`src/rtl/spi_slave.sv`:
```
// spi_slave: serial front end of the SPI-to-RAM subsystem.
// Deserialises 10-bit MOSI frames (MSB first) into rx_data with a one-cycle
// rx_valid strobe, and serialises 8-bit RAM read data back onto MISO after a
// read-data frame. A read-address frame must precede each read-data frame;
// rd_addr_seen remembers which of the two a "1x" command frame is.
// Optional feature: define SPI_SLAVE_MISO_OE_EN to add the miso_oe output,
// which is high exactly on the cycles MISO carries a read-data bit.
module spi_slave (
    input  logic       clk,
    input  logic       rst_n,
    input  logic       SS_n,
    input  logic       MOSI,
    output logic       MISO,
    output logic [9:0] rx_data,
    output logic       rx_valid,
    input  logic [7:0] tx_data,
    input  logic       tx_valid
`ifdef SPI_SLAVE_MISO_OE_EN
    ,
    output logic       miso_oe
`endif
);

    typedef enum logic [2:0] {
        IDLE,
        CHK_CMD,
        WRITE,
        READ_ADD,
        READ_DATA
    } state_t;

    // Progress within a frame once the command bit has been decoded:
    // shifting payload bits, waiting for RAM data, driving MISO, or finished.
    typedef enum logic [1:0] {
        PH_SHIFT,
        PH_WAIT_TX,
        PH_SEND,
        PH_DONE
    } phase_t;

    state_t     state;
    state_t     next_state;
    phase_t     phase;

    logic [3:0] bit_cnt;
    logic [8:0] shift_reg;
    logic       rd_addr_seen;
    logic [6:0] tx_shift;
    logic [2:0] tx_cnt;

    logic       in_frame;
    logic       frame_last;
    logic       load_tx;
    logic       send_bit;
    logic       send_end;

    // State register.
    always_ff @(posedge clk or negedge rst_n) begin
        if (!rst_n) begin
            state <= IDLE;
        end else begin
            state <= next_state;
        end
    end

    // Next-state decode; the command bit in CHK_CMD picks the frame type.
    always_comb begin
        next_state = state;
        case (state)
            IDLE: begin
                if (!SS_n) begin
                    next_state = CHK_CMD;
                end
            end
            CHK_CMD: begin
                if (SS_n) begin
                    next_state = IDLE;
                end else if (!MOSI) begin
                    next_state = WRITE;
                end else if (rd_addr_seen) begin
                    next_state = READ_DATA;
                end else begin
                    next_state = READ_ADD;
                end
            end
            WRITE, READ_ADD, READ_DATA: begin
                if (SS_n) begin
                    next_state = IDLE;
                end
            end
            default: begin
                next_state = IDLE;
            end
        endcase
    end

    // Event strobes shared by the datapath blocks below.
    always_comb begin
        in_frame   = (state == WRITE) || (state == READ_ADD) || (state == READ_DATA);
        frame_last = !SS_n && in_frame && (phase == PH_SHIFT) && (bit_cnt == 4'd9);
        load_tx    = !SS_n && (state == READ_DATA) && (phase == PH_WAIT_TX) && tx_valid;
        send_bit   = !SS_n && (phase == PH_SEND) && (tx_cnt != 3'd0);
        send_end   = !SS_n && (phase == PH_SEND) && (tx_cnt == 3'd0);
    end

    // Frame phase tracking; SS_n high always rewinds to the shifting phase.
    always_ff @(posedge clk or negedge rst_n) begin
        if (!rst_n) begin
            phase <= PH_SHIFT;
        end else if (SS_n) begin
            phase <= PH_SHIFT;
        end else if (frame_last) begin
            phase <= (state == READ_DATA) ? PH_WAIT_TX : PH_DONE;
        end else if (load_tx) begin
            phase <= PH_SEND;
        end else if (send_end) begin
            phase <= PH_DONE;
        end
    end

    // Bit counter and shift register collecting the first nine frame bits.
    always_ff @(posedge clk or negedge rst_n) begin
        if (!rst_n) begin
            bit_cnt   <= 4'd0;
            shift_reg <= 9'd0;
        end else if (SS_n) begin
            bit_cnt   <= 4'd0;
            shift_reg <= 9'd0;
        end else if (state == CHK_CMD) begin
            bit_cnt   <= 4'd1;
            shift_reg <= {shift_reg[7:0], MOSI};
        end else if (in_frame && (phase == PH_SHIFT)) begin
            bit_cnt   <= bit_cnt + 4'd1;
            shift_reg <= {shift_reg[7:0], MOSI};
        end
    end

    // Frame completion: publish the frame, pulse rx_valid, track read pairing.
    always_ff @(posedge clk or negedge rst_n) begin
        if (!rst_n) begin
            rx_data      <= 10'd0;
            rx_valid     <= 1'b0;
            rd_addr_seen <= 1'b0;
        end else begin
            rx_valid <= 1'b0;
            if (frame_last) begin
                rx_data  <= {shift_reg, MOSI};
                rx_valid <= 1'b1;
                if (state == READ_ADD) begin
                    rd_addr_seen <= 1'b1;
                end else if (state == READ_DATA) begin
                    rd_addr_seen <= 1'b0;
                end
            end
        end
    end

    // Readout: MSB goes out on the latching edge, the other seven follow.
    always_ff @(posedge clk or negedge rst_n) begin
        if (!rst_n) begin
            MISO     <= 1'b0;
            tx_shift <= 7'd0;
            tx_cnt   <= 3'd0;
        end else if (SS_n) begin
            MISO     <= 1'b0;
            tx_shift <= 7'd0;
            tx_cnt   <= 3'd0;
        end else if (load_tx) begin
            MISO     <= tx_data[7];
            tx_shift <= tx_data[6:0];
            tx_cnt   <= 3'd7;
        end else if (send_bit) begin
            MISO     <= tx_shift[6];
            tx_shift <= {tx_shift[5:0], 1'b0};
            tx_cnt   <= tx_cnt - 3'd1;
        end else if (send_end) begin
            MISO     <= 1'b0;
        end
    end

`ifdef SPI_SLAVE_MISO_OE_EN
    // Output enable follows exactly the cycles a data bit is on MISO.
    always_ff @(posedge clk or negedge rst_n) begin
        if (!rst_n) begin
            miso_oe <= 1'b0;
        end else begin
            miso_oe <= load_tx || send_bit;
        end
    end
`endif

endmodule

```
`config.mk`:
```
export PLATFORM = asap7
export DESIGN_NAME = spi_slave
export DESIGN_NICKNAME = d
export VERILOG_FILES = /design/src/rtl/spi_slave.sv
export SDC_FILE = /design/constraint.sdc
export NUM_CORES = 1
export LEC_CHECK = 0
export BUFFER_PORTS_ARGS = -buffer_cell BUFx2_ASAP7_75t_R
export CORE_UTILIZATION = 40
export CORNER = TC
export CTS_CLUSTER_SIZE = 10
export DETAILED_ROUTE_END_ITERATION = 12
export SETUP_SLACK_MARGIN = 5.0
export SLEW_MARGIN = 20
export SYNTH_ARGS = -nofsm -noshare
export SYNTH_HDL_FRONTEND = slang
export SYNTH_SLANG_ARGS = --single-unit
```
`constraint.sdc`:
```
# times in ps, capacitances in fF
create_clock -name clk -period 730 [get_ports clk]
set_clock_uncertainty 10 [all_clocks]
set_input_delay 0 -clock clk [delete_from_list [all_inputs] [get_ports clk]]
set_output_delay 0 -clock clk [all_outputs]
set_load 1 [all_outputs]
```
## Word-level counts from Yosys, hierarchy flattened

Cells that the tools add are included.

| cells by class | value |
|---|---|
| muxes and demuxes | 30 |
| eq/ne operators | 9 |
| reduce and logical (&&, ||, !) cells | 25 |
| add/sub/neg operators | 2 |

Operator list:

| operator | count |
|---|---|
| 9-bit two-way mux | 3 |
| 3-bit two-way mux | 8 |
| 7-bit two-way mux | 3 |
| 4-bit two-way mux | 3 |
| 1-bit logical AND | 10 |
| 2-bit two-way mux | 5 |
| 3-bit case mux with 3 select lines | 1 |
| 3-bit nonzero test | 3 |
| 4-bit nonzero test | 2 |
| 1-bit two-way mux | 7 |
| 3-bit by 2-bit equality test with 1-bit output (second input constant) | 2 |
| 3-bit zero test | 2 |
| 4-bit by 1-bit adder with 4-bit output (second input constant) | 1 |
| 4-bit equality test (second input constant) | 1 |
| 2-bit inequality test (second input constant) | 2 |
| 2-bit AND reduction | 2 |
| 3-bit by 1-bit equality test with 1-bit output (second input constant) | 1 |
| 3-bit equality test (second input constant) | 1 |
| 3-bit OR reduction | 1 |
| 3-bit by 1-bit subtractor with 3-bit output (second input constant) | 1 |
| 2-bit by 1-bit equality test with 1-bit output (second input constant) | 1 |
| 2-bit equality test (second input constant) | 1 |
| 2-bit zero test | 1 |
| 1-bit logical OR | 2 |
| 2 further kinds | 2 |

| storage, ports and cells | value |
|---|---|
| bits in registers | 41 |
| word-level logic and storage cells | 76 |
| input port bits | 13 |
| output and inout bits | 12 |

## Depth between registers and ports, before layout

Gate-level depths: netlist (run 1).

| logic depth | value |
|---|---|
| word-level depth | 8 |
| gate-level depth with buffers | 7 |
| mapped depth without buffers | 6 |

## Worst setup path before layout (run 1)

No wires, ideal clock.

| timing | value |
|---|---|
| kind | register -> register |
| start point | register phase[0] |
| end point | register phase[0] |
| data required time | 700.4 ps |
| stages on the path, launching flop included | 7 |
| arrival time | 237.2 ps |
| setup slack | 463.1 ps |
| buffers on the path | 1 |
| library setup time | 19.6 ps |
| period minus slack after synthesis | 266.9 ps |
| cell sequence | DFFASRHQNx1 -> NAND2x2 -> OR5x1 -> AO21x2 -> INVx3 -> BUFx12f -> OA211x2 |

| on the way | value |
|---|---|
| cells in the longest elaborated chain, start to end | 6 |
| elaborated cells on any way between the ends | 13 |
| those cells by class | eq/ne (2); mux (3); reduce/logical (8) |

RTL lines:

| element | RTL line | RTL |
|---|---|---|
| from (decl) | 43 | `phase_t phase;` |
| from (signal assigned) | 113 | `phase <= (state == READ_DATA) ? PH_WAIT_TX : PH_DONE;` |
| 2-bit by 1-bit equality test with 1-bit output | 101 | `load_tx = !SS_n && (state == READ_DATA) && (phase == PH_WAIT_TX) && tx_valid;` |
| 1-bit logical AND (2 in series) | 101 |  |
| 2-bit two-way mux | 114 | `end else if (load_tx) begin` |
| 2-bit two-way mux | 112 | `end else if (frame_last) begin` |
| 2-bit two-way mux | 110 | `end else if (SS_n) begin` |

Parallel ways exist; a longest one is shown, timed or not.
A chain may end at the register's enable or synchronous reset.

## Worst setup path after layout (run 1)

| timing | value |
|---|---|
| start point | register phase[1] |
| end point | register tx_shift[2] |

| on the way | value |
|---|---|
| cells in the longest elaborated chain, start to end | 5 |
| elaborated cells on any way between the ends | 9 |
| those cells by class | eq/ne (2); mux (2); reduce/logical (5) |

RTL lines:

| element | RTL line | RTL |
|---|---|---|
| 2-bit by 1-bit equality test with 1-bit output | 101 |  |
| 1-bit logical AND (2 in series) | 101 |  |
| 7-bit two-way mux | 168 | `end else if (load_tx) begin` |
| 7-bit two-way mux | 164 | `end else if (SS_n) begin` |
| to (signal assigned) | 170 | `tx_shift <= tx_data[6:0];` |
| to (signal assigned) | 174 | `tx_shift <= {tx_shift[5:0], 1'b0};` |
| to (decl) | 48 | `logic [6:0] tx_shift;` |

Parallel ways exist; a longest one is shown, timed or not.

==> flow_summary.toml, run 1 <==
[logic_synthesis]
synth_top_area_share_pct = 52.2
synthTopCellsByArea = "DFFASRHQNx1, AO21x1, OA22x2, INVx1, AOI21x1"
synth_seq_cells = 41
synth_simple_gate_area_share_pct = 15.1
synth_compound_area_share_pct = 23.1
synth_xor_area_share_pct = 1.62
synth_fa_ha_area_share_pct = 0
syn_area_um2 = 29.8
post-synth-top-area-cell = "DFFASRHQNx1"
synth_seq_area_share_pct = 52.2
synth_comb_area_leader = "compound AO/OA/AOI/OAI gates"
ys_warn_count = 1
ys_types = 38
syn_area_per_cell_um2 = 0.157
syn_inst = 190

[clock_network]
clk_latency_ps = 54
h-tree-depth = 2
cts_buffer_depth = 2
cts_sinks = 41
cts_root_buf = "BUFx2"
cts_tree = "done"
cts-buffers-inserted = 5
cts.clk_slew.worst_paths_ps = 38
cts_resized = 0

[drt]
first_pass_iters = 3
drc = 0
detail-route-antenna-nets = 0
wl_per_cell_um = 1.41
drt_iter0_drc = 58
routed_wl_um = 494
dr_wl_m4_um = 36
m2_length_um = 196
wl_m3_um = 243
via_count = 2053
vias_per_cell = 5.85

[min_path]
hold_class = "in2reg"
hold_start = "tx_data[7]"

[timing]
relSlewSlack_pct = 43.3
final-setup-viol-count = 0
fin_crit_sh_pct = 43.8
whs_ps = 3.10
drv_slew = 0
post-route-min-period_ps = 320
max_freq_mhz = 3130
setup_tns_ps = 0
setup_slack_ps = 410
hold_violations = 0
worst_slew_pin_slew_ps = 182
rsz0062_at_grt = "false"

[grt]
grt_usage_pct = 5.63
grt_pass1_vias = 1923
grt_max_degree = 42
grt_overflow = 0
grt_pass1_wl_um = 828

[worst_setup_path]
slowest_stage = "DFFASRHQNx1"
worstSetupStartpointType = "register"
crit_fanout = 11
path_class = "reg2reg"
crit_start = "phase[1]"
path_common_cell = "BUFx2"
path_delay_family = "simple AND/OR/NAND/NOR gates"
crit_chain = "INVx1 > OR4x2 > NOR2x1 > AO32x1 > BUFx2 > AO21x1 > BUFx2"
r2r_start = "phase[1]"
critPathMaxStageDelay_ps = 80
critPathBufInv = 3
endpoint_kind = "register"
arrival_ps = 349
crit_required_ps = 759

[placed_design]
pre_cts_ws_ps = 423
portBuffers = 24
gp_congestion = 0.499
dp_hpwl_um = 333
placed_area_um2 = 34.1

[power_and_ir_drop]
p_leak_nw = 24.6
ir_drop_mv = 0.979
p_per_area_mw_per_mm2 = 2970
total_power_mw = 0.111

[final_layout]
mostFrequentLayoutCells = "BUFx2, DFFASRHQNx1, TIEHIx1"
layout_commonest_cell = "BUFx2"
largest_reg_flops = 10
nNetsFinal = 301
final.fill_count = 400
stdcell_area_um2 = 37.4
drive_above_1_share_pct = 39.4
antennaDiodeCount = 0
area_growth_pct = 25.6

[die]
die_h_um = 10.6
num_rows = 31
die_w_um = 10.6
boundaryPins = 25
dieArea_um2 = 113
initial_core_util_pct = 41.4
core_region_area_um2 = 71.9

[status]
status = "completed"

[job]
cap_violations = 0
through the flow:
stage / utilization, % / cells
6_report: 52.0 / 351
5_1_grt: 52.0 / 351
4_1_cts: 51.9 / 350
3_5_place_dp: 47.5 / 308
3_3_place_gp: 47.5 / 308
2_1_floorplan: - / 230
cell type report:
cell class              instances  area, µm²  area share, %
well taps                      62       1.81           4.83
flip-flops and latches         41       15.5           41.6
clock inverters                 2      0.160          0.429
clock buffers                   6      0.539           1.44
multi-input cells             109       11.9           31.7
repair buffers                 59       4.30           11.5
inverters                      31       1.40           3.74
tie cells                      41       1.79           4.80
cells by family (layout without fill, tap and decap cells):
kind of cell,after synthesis,in the layout
other,1,41
buffers and inverters,39,98
AND/OR/NAND/NOR,45,45
XOR/XNOR,3,3
flip-flops,41,41
AO/OA/AOI/OAI,61,61
worst register-to-register path, stage delays in order, from the launching register on:
cell,delay [ps]
DFFASRHQNx1,80
INVx1,29
OR4x2,49
NOR2x1,44
AO32x1,43
BUFx2,19
AO21x1,14
BUFx2,17
cells in the mapped netlist, drive strengths merged:
cell type and instances:
AND2 8, OA22 9, AOI211 1, NAND2 14, AO32 7, XOR2 1, OAI21 3, OA211 4
DFFASRHQN 41, TIEHI 1, XNOR2 2, OR3 4, OR4 2, NOR3 1, AOI21 10, AO21 16
AND3 7, OR2 2, BUF 8, NOR2 2, OA21 10, AO22 1, INV 31, NAND3 1
OR5 2, AND4 2
where the power goes:
part	internal, mW	switching, mW	total [mW]
combinational	0.00990	0.0115	0.0214
sequential	0.0496	0.00452	0.0541
clock	0.0128	0.0225	0.0353
total	0.0724	0.0386	0.111
per-layer routing:
layer | track usage (%) | part of all wire [%] | vias up
M1 | - | - | 801
M2 | 12.5 | 40 | 1143
M3 | 11.4 | 49 | 86
M4 | 1.78 | 7.3 | 23
M5 | 1.81 | 3.6 | 0
M6 | 0 | 0 | 0
M7 | 0 | 0 | -
final timing paths:
check | slack (ps) | endpoint | cells after the start
worst min-delay path | 3 | MISO | 5
worst max-delay path | 410 | tx_shift[2] | 7
max in group asynchronous | 657 | shift_reg[0] | 4
worst min register to register | 48 | shift_reg[8] | 1
min in group asynchronous | 10 | rd_addr_seen | 4
worst max register to register | 410 | tx_shift[2] | 7
timing repair:
item                      CTS  global route
hold buffers               34             1
setup buffers               0             0
hold endpoints to repair   62             1
Note: power is estimated with default switching activity, not from simulation.
==> run 2, diff against run 1 <==
--- a/config.mk
+++ b/config.mk
@@ -5,6 +5,7 @@
 export SDC_FILE = /design/constraint.sdc
 export NUM_CORES = 1
 export LEC_CHECK = 0
+export ABC_AREA = 1
 export BUFFER_PORTS_ARGS = -buffer_cell BUFx2_ASAP7_75t_R
 export CORE_UTILIZATION = 40
 export CORNER = TC
==> constraint.sdc (replaced) <==
# times in ps, capacitances in fF
create_clock -name clk -period 335 [get_ports clk]
set_clock_uncertainty 10 [all_clocks]
set_input_delay 0 -clock clk [delete_from_list [all_inputs] [get_ports clk]]
set_output_delay 0 -clock clk [all_outputs]
set_load 1 [all_outputs]
==> run 2 against run 1 <==
Effect of this change: synthesized area increased by 14%; wire length increased by 14%; register-to-register slack got worse by 390 ps; critical path type unchanged; critical path depth unchanged; via count increased by 12%; non-clock buffer count increased by 9; largest cell class is now multi-input gates; power increased to 2.8 times the previous value.
==> flow_summary.toml, run 2 <==
[drt]
via_count = 2299
vias_per_cell = 5.58
drt_iter0_drc = 58
drc = 0
wl_m3_um = 277
first_pass_iters = 2
wl_per_cell_um = 1.37
detail-route-antenna-nets = 0
routed_wl_um = 564
dr_wl_m4_um = 35
m2_length_um = 234

[clock_network]
cts_sinks = 41
cts_buffer_depth = 2
h-tree-depth = 2
cts_tree = "done"
clk_latency_ps = 55
cts_root_buf = "BUFx2"
cts-buffers-inserted = 5
cts.clk_slew.worst_paths_ps = 41
cts_resized = 0

[die]
boundaryPins = 25
dieArea_um2 = 126
die_h_um = 11.2
core_region_area_um2 = 81.8
num_rows = 33
initial_core_util_pct = 41.5
die_w_um = 11.2

[timing]
final-setup-viol-count = 0
whs_ps = 3.73
fin_crit_sh_pct = 95.4
worst_slew_pin_slew_ps = 181
post-route-min-period_ps = 319
setup_tns_ps = 0
relSlewSlack_pct = 43.5
rsz0062_at_grt = "false"
max_freq_mhz = 3130
drv_slew = 0
hold_violations = 0

[status]
status = "completed"

[final_layout]
drive_above_1_share_pct = 27.5
area_growth_pct = 25.3
layout_commonest_cell = "BUFx2"
antennaDiodeCount = 0
nNetsFinal = 358
largest_reg_flops = 10
final_util_pct = 52.0
mostFrequentLayoutCells = "BUFx2, DFFASRHQNx1, TIEHIx1"

[logic_synthesis]
synth_seq_cells = 41
post-synth-top-area-cell = "DFFASRHQNx1"
syn_inst = 239
yosysMostFrequentCell = "DFFASRHQNx1"
syn_area_um2 = 33.9
synth_top_area_share_pct = 45.8
synth_commonest_cells = "DFFASRHQNx1, NAND2x1, NOR2x1, INVx1, OAI21x1"
ys.flop_type = "DFFASRHQNx1"
syn_area_per_cell_um2 = 0.142
ys_warn_count = 1
async_flop_share_pct = 100
synthTopCellsByArea = "DFFASRHQNx1, NAND2x1, NOR2x1, OAI21x1, AOI21x1"
synth_seq_area_share_pct = 45.8
ys_types = 25

[grt]
grt-busiest-layer = "M2"
m2_usage_pct = 13.7
grtUsagem3_pct = 12.2
grt_overflow = 0
grt_usage_pct = 6.05
grt_pass1_vias = 2262
grt_max_degree = 42
grt_pass1_wl_mm = 1.00
grt_use_m4_pct = 1.94

[min_path]
hold_class = "in2reg"

[worst_setup_path]
critPathBufInv = 2
slowest_stage = "DFFASRHQNx1"
crit_chain = "NAND2x1 > NOR2x1 > NAND2x2 > AOI21x1 > INVx1 > OAI21x1 > BUFx2"
endpoint_kind = "register"
worstSetupStartpointType = "register"
critPathMaxStageDelay_ps = 77
arrival_ps = 350
path_class = "reg2reg"
path_delay_family = "simple AND/OR/NAND/NOR gates"
crit_fanout = 10
crit_required_ps = 366

[power_and_ir_drop]
p_per_area_mw_per_mm2 = 7220
total_power_mw = 0.307
switchingPower_mw = 0.136
p_int_mw = 0.171
switching_share_pct = 44.2
combPwrFrac_pct = 37.0
ir_drop_mv = 2.11
p_leak_nw = 29.9
seq_power_share_pct = 39.5
pwr-share-clk_pct = 23.5

[placed_design]
gp_congestion = 0.539
dp_hpwl_um = 400
portBuffers = 24

[job]
cap_violations = 0
-- run 2: cell types whose count changed in the layout (fill, tap and decap cells not counted), sizes merged, moves of 7 or more --
cell,before,now
NOR2,2,35
NAND2,14,36
OAI21,3,25
AO21,16,6
BUF,65,74
OA22,9,0
AOI21,10,18
OA21,10,2
AO32,7,0
NAND3,1,8
-- run 2: metrics by stage --
stage	std cells	setup slack (ps)	instance area [µm²]
3_3_place_gp	367	40.2	39.2
5_1_grt	412	7.85	42.5
3_5_place_dp	367	38.2	39.2
2_1_floorplan	279	49.5	35.7
6_report	412	15.5	42.5
4_1_cts	412	18.9	42.5
-- run 2: final timing paths --
path,from,end,slack [ps],cells past startpoint
max,state[1],tx_shift[1],16,7
max in group asynchronous,rst_n,tx_shift[4],266,4
max reg2reg,state[1],tx_shift[1],16,7
min in group asynchronous,rst_n,MISO,9,4
min reg2reg,tx_cnt[2],tx_cnt[2],45,1
min,SS_n,rd_addr_seen,4,5
-- run 2: layer usage --
metal  share of wire (%)  vias up
M6                     0        0
M7                     0        -
M2                    41     1275
M3                    49       84
M5                   3.0        0
M4                   6.2       18
M1                     -      922
-- run 2: repair_timing --
action                    CTS  global route
hold endpoints to repair   58             0
hold buffers               37             0
setup buffers               0             0
-- run 2: final cells by class --
cell class                      count  area, µm²
Clock inverter                      2      0.175
Tap cell                           66       1.92
Timing Repair Buffer               68       5.12
Inverter                           32       1.47
Multi-Input combinational cell    156       16.0
Sequential cell                    41       15.5
Fill cell                         447       39.3
Clock buffer                        6      0.437
Tie cell                           41       1.79
-- run 2: power by group through the flow --
stage          Combinational, mW  Sequential (mW)  Clock [mW]
2_1_floorplan             0.0959            0.123           0
3_3_place_gp               0.109            0.125           0
3_5_place_dp               0.109            0.125           0
4_1_cts                    0.114            0.121      0.0741
5_1_grt                    0.120            0.122      0.0782
6_report                   0.114            0.121      0.0721
-- run 2: cells by family after synthesis --
| kind of cell | share of synthesized area (%) |
|---|---|
| compound gates | 18.6 |
| xor+xnor | 0.945 |
| buf+inv | 6.79 |
| flops | 45.8 |
| other cells | 0.129 |
| simple gates | 27.8 |
-- run 2: worst register-to-register path, stage delays in order (launching register included) --
cell         delay (ps)
DFFASRHQNx1          77
NAND2x1              19
NOR2x1               47
NAND2x2              33
AOI21x1              57
INVx1                25
OAI21x1              17
BUFx2                21
==> run 3, diff against run 2 <==
==> constraint.sdc (replaced) <==
# times in ps, capacitances in fF
create_clock -name clk -period 270 [get_ports clk]
set_clock_uncertainty 10 [all_clocks]
set_input_delay 0 -clock clk [delete_from_list [all_inputs] [get_ports clk]]
set_output_delay 0 -clock clk [all_outputs]
set_load 1 [all_outputs]
==> run 3 against run 2 <==
Effect of this change: combinational power is 63% higher; largest power group is now combinational cells; worst hold slack improved by 2.2 ps; clock power increased by 24%; wire length up 6.2%; cell area rose by 5.8%; core utilization increased by 3.0 points; final cell count is 5.6% higher; worst setup slack got worse by 5.7 ps; register-to-register slack worse by 6 ps; non-clock buffer count increased by 23; power increased by 37%.
==> flow_summary.toml, run 3 (synthesized netlist as in run 2, its figures left out) <==
[timing]
max_freq_mhz = 3840
rsz0062_at_grt = "true"
drv_slew = 0
fin_crit_sh_pct = 96.4
post-route-min-period_ps = 260
final-setup-viol-count = 0
worst_slew_pin_slew_ps = 184
hold_violations = 0
relSlewSlack_pct = 42.5
setup_tns_ps = 0

[status]
status = "completed"

[clock_network]
cts_buffer_depth = 2
clk_latency_ps = 56
cts_sinks = 41
h-tree-depth = 2
cts_root_buf = "BUFx2"
cts.clk_slew.worst_paths_ps = 42
cts-buffers-inserted = 5
cts_tree = "done"

[worst_setup_path]
critPathMaxStageDelay_ps = 73
rr_worst_depth = 7
crit_chain = "NAND2x1 > NOR2x2 > NOR2x2 > OAI21x1 > BUFx6f > BUFx3 > OAI21x1"
reg2reg_slack_ps = 10
crit_end = "shift_reg[2]"
r2r_start = "state[0]"
crit_required_ps = 295
slowest_stage = "DFFASRHQNx1"
arrival_ps = 286
path_delay_family = "simple AND/OR/NAND/NOR gates"
path_class = "reg2reg"
rr_endpoint = "shift_reg[2]"
worstSetupPathDepth = 7
endpoint_kind = "register"
worstSetupStartpointType = "register"
critPathBufInv = 2
crit_start = "state[0]"
crit_fanout = 16

[drt]
wl_per_cell_um = 1.38
drc = 0
detail-route-antenna-nets = 0
drt_iter0_drc = 41
via_count = 2402
vias_per_cell = 5.52
first_pass_iters = 4
routed_wl_um = 599

[power_and_ir_drop]
combPwrFrac_pct = 44.2
switchingPower_mw = 0.179
ir_drop_mv = 2.20
pwr-share-clk_pct = 21.3
p_int_mw = 0.242
p_per_area_mw_per_mm2 = 9370
p_leak_nw = 33.5
switching_share_pct = 42.5
seq_power_share_pct = 34.5
total_power_mw = 0.421

[job]
cap_violations = 0

[die]
die_h_um = 11.2
core_region_area_um2 = 81.8
boundaryPins = 25
num_rows = 33
dieArea_um2 = 126
die_w_um = 11.2
initial_core_util_pct = 41.5

[grt]
grt_pass1_vias = 2403
grt_overflow = 0
grt_max_degree = 42
grt_usage_pct = 6.27
grt_pass1_wl_mm = 1.03

[final_layout]
largest_reg_flops = 10
nNetsFinal = 381
area_growth_pct = 32.5
final.fill_count = 474
mostFrequentLayoutCells = "BUFx2, DFFASRHQNx1, TIEHIx1"
regArea_um2 = 15.5
multi_input_area_um2 = 16.3
layout_commonest_cell = "BUFx2"
antennaDiodeCount = 0
drive_above_1_share_pct = 33.3

[min_path]
hold_class = "in2async"

[placed_design]
dp_hpwl_um = 422
gp_congestion = 0.546
portBuffers = 24
run 3: changes by cell type in the layout (fill, tap and decap cells not counted), sizes merged:
| cell | previous run | this run |
|---|---|---|
| BUF | 74 | 97 |
run 3: worst min-delay path: stages:
cell,delay [ps]
BUFx2,13
BUFx2,16
BUFx2,16
BUFx2,74
run 3: worst min-delay path by stage:
stage	start	end	slack (ps)	cells past startpoint
4_1_cts	SS_n	shift_reg[0]	7	6
6_report	rst_n	tx_shift[1]	6	4
2_1_floorplan	rst_n	MISO	-31	0
3_3_place_gp	tx_data[7]	MISO	13	3
3_5_place_dp	tx_data[7]	MISO	13	3
5_1_grt	SS_n	shift_reg[0]	7	6
run 3: what timing repair did:
| action | in CTS | in global routing |
|---|---|---|
| hold endpoints to repair | 60 | 0 |
| hold buffers | 38 | 0 |
| gates resized for setup | 1 | 2 |
| setup buffers | 1 | 9 |
| gates cloned | 0 | 1 |
| pin swaps | 0 | 1 |
| endpoints found under the setup margin | 19 | 21 |
run 3: layer usage:
| metal | part of all wire [%] | routed length [µm] | up-vias | track usage [%] |
|---|---|---|---|---|
| M7 | 0 | 0 | - | 0 |
| M6 | 0 | 0 | 0 | 0 |
| M5 | 2.8 | 17 | 0 | 1.88 |
| M4 | 6.2 | 37 | 22 | 1.74 |
| M3 | 51 | 305 | 84 | 13.6 |
| M2 | 40 | 238 | 1328 | 13.3 |
| M1 | - | - | 968 | - |
run 3: power groups by stage:
stage	combinational [mW]	clock (mW)	sequential [mW]
global placement	0.159	0	0.151
global route	0.195	0.0971	0.147
CTS	0.170	0.0918	0.146
detailed placement	0.159	0	0.151
floorplan	0.124	0	0.153
finish	0.186	0.0896	0.145
run 3: stage by stage:
stage	setup slack (ps)	hold slack (ps)	utilization (%)	std cells	cell area, µm²
finish	9.82	5.95	55.0	435	45.0
global route	4.12	6.74	55.0	435	45.0
CTS	8.05	6.68	53.8	425	44.0
detailed placement	4.29	13.1	49.5	378	40.5
global placement	7.69	13.1	49.5	378	40.5
floorplan	-3.29	-31.2	-	279	36.1
run 3: final cells by class:
cell class	count	share of cell area [%]
tap	66	4.28
clock buffer	6	0.973
inverter	32	3.27
multi-input combinational	156	36.3
sequential	41	34.6
tie	41	3.99
clock inverter	2	0.389
timing repair buffer	91	16.2
